**src/rtl/apb_mbox_slave_pkg.sv**
```systemverilog
// Shared definitions for the APB mailbox responder: register offsets,
// CTRL bit positions, STATUS layout and the APB FSM state type.
package apb_mbox_slave_pkg;

  localparam logic [1:0] MBOX_REG_DATA   = 2'd0;
  localparam logic [1:0] MBOX_REG_STATUS = 2'd1;
  localparam logic [1:0] MBOX_REG_CTRL   = 2'd2;
  localparam logic [1:0] MBOX_REG_RSVD   = 2'd3;

  localparam int unsigned MBOX_CTRL_FLUSH  = 0;
  localparam int unsigned MBOX_CTRL_CLRFLG = 1;

  // STATUS flag positions, relative to the top of the count field
  localparam int unsigned MBOX_STAT_EMPTY = 0;
  localparam int unsigned MBOX_STAT_FULL  = 1;
  localparam int unsigned MBOX_STAT_OVF   = 2;
  localparam int unsigned MBOX_STAT_UDF   = 3;

  typedef enum logic {
    ST_IDLE,
    ST_ACCESS
  } apb_state_e;

  function automatic int unsigned mbox_cw(input int unsigned depth);
    return $clog2(depth) + 1;
  endfunction

endpackage

```
**src/rtl/apb_mbox_slave_fifo.sv**
```systemverilog
// Synchronous mailbox FIFO with flush; pushes while full and pops while
// empty are ignored here and flagged by the register block.
module mbox_fifo #(
  parameter int unsigned DATA_WIDTH = 16,
  parameter int unsigned DEPTH      = 8
) (
  input  logic                          clk,
  input  logic                          rst_n,
  input  logic                          push,
  input  logic                          pop,
  input  logic                          flush,
  input  logic [DATA_WIDTH-1:0]         din,
  output logic [DATA_WIDTH-1:0]         dout,
  output logic [$clog2(DEPTH):0]        count,
  output logic                          full,
  output logic                          empty
);

  localparam int unsigned AW = $clog2(DEPTH);
  localparam int unsigned CW = AW + 1;

  logic [DATA_WIDTH-1:0] mem [DEPTH];
  logic [AW-1:0]         wr_ptr;
  logic [AW-1:0]         rd_ptr;
  logic                  do_push;
  logic                  do_pop;

  assign full    = (count == CW'(DEPTH));
  assign empty   = (count == '0);
  assign do_push = push && !full && !flush;
  assign do_pop  = pop && !empty && !flush;
  assign dout    = mem[rd_ptr];

  always_ff @(posedge clk) begin
    if (do_push) mem[wr_ptr] <= din;
  end

  // Pointers are AW bits wide, so they wrap modulo DEPTH for free.
  always_ff @(posedge clk or negedge rst_n) begin
    if (!rst_n) begin
      wr_ptr <= '0;
      rd_ptr <= '0;
      count  <= '0;
    end else if (flush) begin
      wr_ptr <= '0;
      rd_ptr <= '0;
      count  <= '0;
    end else begin
      if (do_push) wr_ptr <= wr_ptr + AW'(1);
      if (do_pop)  rd_ptr <= rd_ptr + AW'(1);
      case ({do_push, do_pop})
        2'b10:   count <= count + CW'(1);
        2'b01:   count <= count - CW'(1);
        default: count <= count;
      endcase
    end
  end

endmodule

```
**src/rtl/apb_mbox_slave.sv**
```systemverilog
// APB responder exposing a mailbox FIFO (DATA push/pop), STATUS, CTRL,
// sticky overflow/underflow flags and fixed programmable wait states.
module apb_mbox_slave
  import apb_mbox_slave_pkg::*;
#(
  parameter int unsigned BUS_WIDTH   = 16,
  parameter int unsigned DATA_WIDTH  = 16,
  parameter int unsigned DEPTH       = 8,
  parameter int unsigned WAIT_STATES = 0
) (
  input  logic                  clk,
  input  logic                  reset,
  input  logic [BUS_WIDTH-1:0]  S_PADDR,
  input  logic                  S_PWRITE,
  input  logic                  S_PSELx,
  input  logic                  S_PENABLE,
  input  logic [DATA_WIDTH-1:0] S_PWDATA,
  output logic [DATA_WIDTH-1:0] S_PRDATA,
  output logic                  S_PREADY,
  output logic                  mbox_nempty
);

  localparam int unsigned CW = mbox_cw(DEPTH);
  localparam logic [3:0]  WS = 4'(WAIT_STATES);

  apb_state_e            state;
  logic [3:0]            wcnt;
  logic                  ovf;
  logic                  udf;
  logic [1:0]            reg_sel;
  logic                  push;
  logic                  pop;
  logic                  flush;
  logic                  clr;
  logic                  nempty_next;
  logic [DATA_WIDTH-1:0] fifo_dout;
  logic [CW-1:0]         count;
  logic                  full;
  logic                  empty;
  logic [DATA_WIDTH-1:0] status;
  logic [DATA_WIDTH-1:0] rdata;
  logic                  unused_addr;

  assign reg_sel     = S_PADDR[1:0];
  assign unused_addr = ^S_PADDR[BUS_WIDTH-1:2];

  assign S_PREADY = (state == ST_ACCESS) && S_PSELx && S_PENABLE && (wcnt == '0);

  // Side effects fire only on the committing edge of a transfer.
  always_comb begin
    push  = 1'b0;
    pop   = 1'b0;
    flush = 1'b0;
    clr   = 1'b0;
    if (S_PREADY) begin
      case (reg_sel)
        MBOX_REG_DATA: begin
          push = S_PWRITE;
          pop  = !S_PWRITE;
        end
        MBOX_REG_CTRL: begin
          flush = S_PWRITE && S_PWDATA[MBOX_CTRL_FLUSH];
          clr   = S_PWRITE && S_PWDATA[MBOX_CTRL_CLRFLG];
        end
        default: ;
      endcase
    end
  end

  always_comb begin
    if (flush)                nempty_next = 1'b0;
    else if (push && !full)   nempty_next = 1'b1;
    else if (pop && !empty)   nempty_next = (count != CW'(1));
    else                      nempty_next = !empty;
  end

  always_comb begin
    status                        = '0;
    status[CW-1:0]                = count;
    status[CW + MBOX_STAT_EMPTY]  = empty;
    status[CW + MBOX_STAT_FULL]   = full;
    status[CW + MBOX_STAT_OVF]    = ovf;
    status[CW + MBOX_STAT_UDF]    = udf;
  end

  always_comb begin
    rdata = '0;
    case (reg_sel)
      MBOX_REG_DATA:   rdata = empty ? '0 : fifo_dout;
      MBOX_REG_STATUS: rdata = status;
      default:         rdata = '0;
    endcase
  end

  assign S_PRDATA = S_PREADY ? rdata : '0;

  always_ff @(posedge clk or negedge reset) begin
    if (!reset) begin
      state       <= ST_IDLE;
      wcnt        <= '0;
      ovf         <= 1'b0;
      udf         <= 1'b0;
      mbox_nempty <= 1'b0;
    end else begin
      mbox_nempty <= nempty_next;
      if (clr) begin
        ovf <= 1'b0;
        udf <= 1'b0;
      end else begin
        if (push && full)  ovf <= 1'b1;
        if (pop && empty)  udf <= 1'b1;
      end
      case (state)
        ST_IDLE: begin
          if (S_PSELx && !S_PENABLE) begin
            state <= ST_ACCESS;
            wcnt  <= WS;
          end
        end
        ST_ACCESS: begin
          // Dropping PSELx mid-transfer aborts with no side effect.
          if (!S_PSELx) begin
            state <= ST_IDLE;
          end else if (S_PENABLE) begin
            if (wcnt == '0) state <= ST_IDLE;
            else            wcnt  <= wcnt - 4'd1;
          end
        end
        default: state <= ST_IDLE;
      endcase
    end
  end

  mbox_fifo #(
    .DATA_WIDTH (DATA_WIDTH),
    .DEPTH      (DEPTH)
  ) u_fifo (
    .clk   (clk),
    .rst_n (reset),
    .push  (push),
    .pop   (pop),
    .flush (flush),
    .din   (S_PWDATA),
    .dout  (fifo_dout),
    .count (count),
    .full  (full),
    .empty (empty)
  );

endmodule

```
**config.mk**
```make
export PLATFORM = asap7
export DESIGN_NAME = apb_mbox_slave
export DESIGN_NICKNAME = d
export VERILOG_FILES = /design/src/rtl/apb_mbox_slave_pkg.sv /design/src/rtl/apb_mbox_slave_fifo.sv /design/src/rtl/apb_mbox_slave.sv
export SDC_FILE = /design/constraint.sdc
export NUM_CORES = 1
export LEC_CHECK = 0
export ABC_AREA = 1
export BUFFER_PORTS_ARGS = -buffer_cell BUFx2_ASAP7_75t_R
export CORE_MARGIN = 2
export CORE_UTILIZATION = 55
export CORNER = TC
export CTS_CLUSTER_SIZE = 25
export DETAILED_ROUTE_END_ITERATION = 10
export PLACE_DENSITY_LB_ADDON = 0.15
export SLEW_MARGIN = 20
export SYNTH_ARGS = -nofsm -noshare
export SYNTH_HDL_FRONTEND = slang
export SYNTH_SLANG_ARGS = --single-unit
```
**constraint.sdc**
```tcl
# times in ps, capacitances in fF
create_clock -name clk -period 520 [get_ports clk]
set_input_delay 26 -clock clk [delete_from_list [all_inputs] [get_ports clk]]
set_output_delay 26 -clock clk [all_outputs]
set_load 1 [all_outputs]
```
# Word level (Yosys, flattened, before mapping)
# Memories as Yosys holds them, arrays and structs flattened.
# Index checks and enable logic that the tools add are counted.
dict set report totals {
  reg_bits 18
  latch_bits 0
  ram_bits 128
  mem_bits_ro 0
  out_inout_bits 18
  word_cells 87
  memories 1
}
# memory words width read_ports rd_ports_with_merged_regs write_ports line
set memory_table {}
lappend memory_table {u_fifo.mem 8 16 1 0 1 apb_mbox_slave_fifo.sv:22} ;# logic [DATA_WIDTH-1:0] mem [DEPTH];
dict set report classes {
  addsub 5
  n_mul 0
  n_div 0
  magnitude_cmp 0
  eq_ne 10
  shifts 0
  n_mux 36
  bitwise_logic 1
  reduce_logical 26
}
# operator count
set op_table {}
lappend op_table {{$mux 16} 2}
lappend op_table {{$pmux 16 s2} 1}
lappend op_table {{$mux 1} 21}
lappend op_table {{$mux 4} 5}
lappend op_table {{$pmux 4 s2} 2}
lappend op_table {{$logic_and 1x1->1} 12}
lappend op_table {{$mux 3} 4}
lappend op_table {{$logic_not 4->1} 2}
lappend op_table {{$ne 2x2->1 const B} 4}
lappend op_table {{$reduce_bool 2->1} 4}
lappend op_table {{$sub 4x1->4 const B} 2}
lappend op_table {{$add 3x1->3 const B} 2}
lappend op_table {{$logic_not 1->1} 5}
lappend op_table {{$add 4x1->4 const B} 1}
lappend op_table {{$eq 2x1->1 const B} 2}
lappend op_table {{$eq 2x2->1 const B} 2}
lappend op_table {{$eq 4x4->1 const B} 1}
lappend op_table {{$ne 4x1->1 const B} 1}
lappend op_table {{$reduce_and 4->1} 1}
lappend op_table {{$reduce_bool 3->1} 1}
lappend op_table {{$logic_not 2->1} 1}
lappend op_table {{$pmux 1 s2} 1}
lappend op_table {{$not 1->1} 1}

# Logic depth before layout (Yosys ltp)
dict set report depth {
  depth_word 9
  depth_mapped 10
}

# By module
# From an unflattened synthesis, not the netlist that was laid out.
dict set report hier_totals {
  cells_unflattened 821
  area_unflattened_um2 111.129
}
# mod instances cells_each area_per_inst_um2 seq_area_each_um2
set by_module_without_submodules {}
lappend by_module_without_submodules {mbox_fifo 1 724 98.590 41.116}
lappend by_module_without_submodules {apb_mbox_slave 1 97 12.539 3.033}

# Worst setup path before layout
# No wires, ideal clock.
dict set report synth_path {
  path_kind {reg2reg}
  start {register wcnt[0]}
  end {memory u_fifo.mem[5][0]}
  setup_time_ps 20.6
  arrival_time_ps 301.5
  t_required_ps 499.4
  setup_slack_ps 197.9
  path_stages_with_launch 10
  cell_sequence {DFFASRHQNx1 > NAND2x2 > NOR2x1 > NAND2x1 > NOR2x2 > NAND3x1 > BUFx3 > BUFx6f > OAI21x1 > NAND2x1}
}
dict set report synth_via {
  elab_chain_cells 7
}
# item line
set synth_lines {}
lappend synth_lines {{from (decl)} apb_mbox_slave.sv:27} ;# logic [3:0] wcnt;
lappend synth_lines {{from (signal assigned)} apb_mbox_slave.sv:126} ;# else wcnt <= wcnt - 4'd1;
lappend synth_lines {{$logic_not 4->1 *} apb_mbox_slave.sv:47} ;# assign S_PREADY = (state == ST_ACCESS) && S_PSELx && S_PENABLE && (wcnt == '0);
lappend synth_lines {{$logic_and 1x1->1 *} apb_mbox_slave.sv:47}
lappend synth_lines {{$mux 1} apb_mbox_slave.sv:55} ;# if (S_PREADY) begin
lappend synth_lines {{$logic_and 1x1->1 / $logic_not 1->1 (equally long branches)} apb_mbox_slave_fifo.sv:30} ;# assign do_push = push && !full && !flush;
lappend synth_lines {{$logic_and 1x1->1 *} apb_mbox_slave_fifo.sv:30}
lappend synth_lines {{$mux 1 *} apb_mbox_slave_fifo.sv:35} ;# if (do_push) mem[wr_ptr] <= din;
lappend synth_lines {{$mux 1 (not written as such) *} apb_mbox_slave_fifo.sv:35}
lappend synth_lines {{to (decl)} apb_mbox_slave_fifo.sv:22}
# Mark *: on every way between the ends. The rest lies on a longest branch, timed or not.

# Worst setup path after layout
dict set report layout_path {
  start {register u_fifo.rd_ptr[0]}
  end {output S_PRDATA[5]}
}
dict set report layout_via {
  elab_chain_cells 4
}
# item line
set layout_lines {}
lappend layout_lines {{from (decl)} apb_mbox_slave_fifo.sv:24} ;# logic [AW-1:0] rd_ptr;
lappend layout_lines {{from (signal assigned)} apb_mbox_slave_fifo.sv:50} ;# if (do_pop) rd_ptr <= rd_ptr + AW'(1);
lappend layout_lines {{$mem_v2 8x16} -}
lappend layout_lines {{$mux 16} apb_mbox_slave.sv:89} ;# MBOX_REG_DATA: rdata = empty ? '0 : fifo_dout;
lappend layout_lines {{$pmux 16 s2} apb_mbox_slave.sv:88} ;# case (reg_sel)
lappend layout_lines {{$mux 16} apb_mbox_slave.sv:95} ;# assign S_PRDATA = S_PREADY ? rdata : '0;
lappend layout_lines {{to (decl)} apb_mbox_slave.sv:18} ;# output logic [DATA_WIDTH-1:0] S_PRDATA,
# No other way between the ends.

==> results.yml <==
yosys:
  syn_inst: 1097
  synth_compound_area_share_pct: 23.6
  synth-async-reset-ratio_pct: 12.3
  ys_types: 33
  yosys.area.top_type: "DFFHQNx1"
  synth_xor_area_share_pct: 0.581
  synthTopCellsByCount: "NAND2x1, INVx1, OAI21x1"
  synth_comb_area_leader: "simple AND/OR/NAND/NOR gates"
  synth_top_area_share_pct: 27.1
  syn_area_per_cell_sq_um: 0.126
  synth_ff_type: "DFFHQNx1"
  synth_most_common_cell: "NAND2x1"
  synth-seq-cells: 146
  ys_seq_area_share_pct: 32.0
  ys_warn_count: 1
  yosys.area_share.simple_pct: 33.1
  synth_area_sq_um: 138
  synthAdderAreaFrac_pct: 0
  ys_top_cells_by_area: "DFFHQNx1, NAND3x1, NAND2x1"
drt:
  vias: 9126
  drt_first_pass_iters: 3
  post_drt_wl_per_cell_um: 2.22
  drc: 0
  maxUsedRoutingLayer: "M5"
  drtIter0Drc: 208
  ant_nets: 0
  routed_via_density: 7.27
  route.layer.m2.wl_um: 1140
  wl_m3_um: 1370
  m4_length_um: 218
  routed_wl_um: 2780
placement:
  gp_congestion: 0.552
  io_buffers: 40
  place_ws_ps: 139
  hpwl_um: 1700
timing:
  fin_tns_setup_ps: 0
  finalCritPeriodShare_pct: 88.6
  slew_headroom_pct: 31.0
  hold_violations: 0
  tightestPinTransition_ps: 221
  rsz0062_at_grt: "false"
  clock_skew_ps: 5.82
  worst_slack_ps: 59.1
  final_max_slew_viol_count: 0
  fin_crit_ps: 461
  max_freq_ghz: 2.17
  finalSetupViolations: 0
layout:
  nets: 1163
  drive_gt1_share_pct: 15.7
  fill_cells: 1375
  area_delta_synth_final_pct: 6.67
  diodes: 0
outcome:
  outcome: "complete, no violations"
worst_setup_path:
  crit_chain: "NOR2x1, AO21x1, OR3x1, NAND2x1, AOI21x1, BUFx2"
  path_max_fanout: 16
  cp-startpoint: "u_fifo.rd_ptr[0]"
  r2r_cells: 8
  critPathBufInv: 1
  cp-start-kind: "flip-flop"
  critPathTopFamily: "simple AND/OR/NAND/NOR gates"
  reg2reg_from: "wcnt[0]"
  ff2ff_setup_slack_ps: 135
  endpoint: "S_PRDATA[5]"
  cp_slowest_cell: "DFFASRHQNx1"
  cp-end-kind: "output pin"
  required_ps: 494
  crit_cells: 6
  cp_data_arrival_time_ps: 435
  critPathMaxStageDelay_ps: 112
  rr_endpoint: "u_fifo.mem[4][0]"
  critical_path_class: "flip-flop to output pin"
global_route:
  grt_pass1_wl_um: 4350
  grt-ovfl-total: 0
  grtUsageTotal_pct: 8.67
  grt_max_degree: 44
  first_global_vias: 8220
clock_tree:
  cts_buffers: 17
  postCtsSetupBuffers: 0
  clock_sinks: 146
  worstSkewPairLatency_ps: 85
  max-clock-path-buffers: 2
  clk_pin_slew_ps: 16
  h-tree-depth: 4
  cts_tree: "done"
  cts_root_buf: "BUFx4"
pwr:
  ir_worst_vdd_uv: 3760
  p_leak_nw: 126
  p_per_area_nw_per_um2: 8200
die:
  die_area_sq_um: 394
  die_h_um: 19.8
  start_util_pct: 55.9
  rows: 58
  core_sq_um: 247
  num_io_pins: 55
  dieWidth_um: 19.8
job:
  drv_cap: 0
worst_hold_path:
  hold_path.class: "input pin to flip-flop"
[sequential cells by signal, summed over array words and instances, names as in the netlist]
| register | flops |
|---|---|
| u_fifo.wr_ptr | 3 |
| state | 1 |
| mbox_nempty | 1 |
| ovf | 1 |
| udf | 1 |
| u_fifo.rd_ptr | 3 |
| u_fifo.count | 4 |
| wcnt | 4 |
| u_fifo.mem | 128 |
[metal layers]
layer  vias to the layer above  track usage, %
M4                          49            2.13
M2                        5122            21.1
M6                           0               0
M3                         393            17.4
M5                           0            1.47
M1                        3562               -
M7                           -               0
[metrics by stage]
step	instance area, sq um	total power, mW	utilization (%)	instances	hold slack [ps]
detailed placement	139	0.845	56.3	1198	40.2
floorplan	139	0.804	-	1114	4.84
CTS	147	1.21	59.6	1254	0.176
global placement	139	0.843	56.3	1198	39.9
global route	147	1.24	59.6	1255	0.0654
finish	147	1.21	59.6	1255	2.86
[where the power goes]
part / total, mW / internal (mW) / leakage, nW / switching (mW)
clock: 0.369 / 0.228 / 9.01 / 0.141
sequential: 0.414 / 0.381 / 31.0 / 0.0330
combinational: 0.424 / 0.134 / 86.4 / 0.290
[cell families after synthesis]
kind of cell	Yosys count
AND/OR/NAND/NOR	395
AO/OA/AOI/OAI	301
buffers and inverters	249
flip-flops	146
XOR/XNOR	5
other	1
[worst register-to-register path: cells and delay by family, from the launching register on]
family          cells  stage delay [ps]
flops               1               80
compound gates      1               27
simple gates        6              201
buf+inv             1               61
[how the worst min path moves through the flow]
stage | slack, ps | to | startpoint | depth (start not counted)
after floorplan | 5 | mbox_nempty | reset | 0
after global placement | 40 | wcnt[0] | reset | 1
after detailed placement | 40 | wcnt[0] | reset | 1
after CTS | 0.2 | u_fifo.rd_ptr[2] | S_PWRITE | 5
after global routing | 0.07 | u_fifo.rd_ptr[2] | S_PWRITE | 5
final | 3 | u_fifo.rd_ptr[2] | S_PWRITE | 5
[layout by cell type (no fill, tap or decap), types with 6 or more instances in the layout]
cell / n
INVx1: 152
DFFASRHQNx1: 18
OR3x1: 14
BUFx2: 67
BUFx10: 16
BUFx3: 15
AND2x2: 6
NAND3x1: 133
AOI21x1: 39
AO21x1: 84
TIEHIx1: 18
OA21x2: 32
INVx2: 7
AND3x1: 6
OAI21x1: 139
DFFHQNx1: 128
NOR2x1: 29
NAND2x1: 190
[area by class of cell]
cell class	instances	area (sq um)	share of cell area, %
repair buffers	83	6.49	4.41
clock inverters	7	0.816	0.555
flip-flops and latches	146	44.1	30.0
multi-input cells	701	79.0	53.7
well taps	116	3.38	2.30
inverters	159	7.06	4.79
tie cells	18	0.787	0.535
clock buffers	25	5.50	3.73
[timing repair]
action	CTS	global route
hold endpoints to repair	148	2
gates resized for setup	0	0
hold buffers	24	1
(Power assumes the default switching activity.)
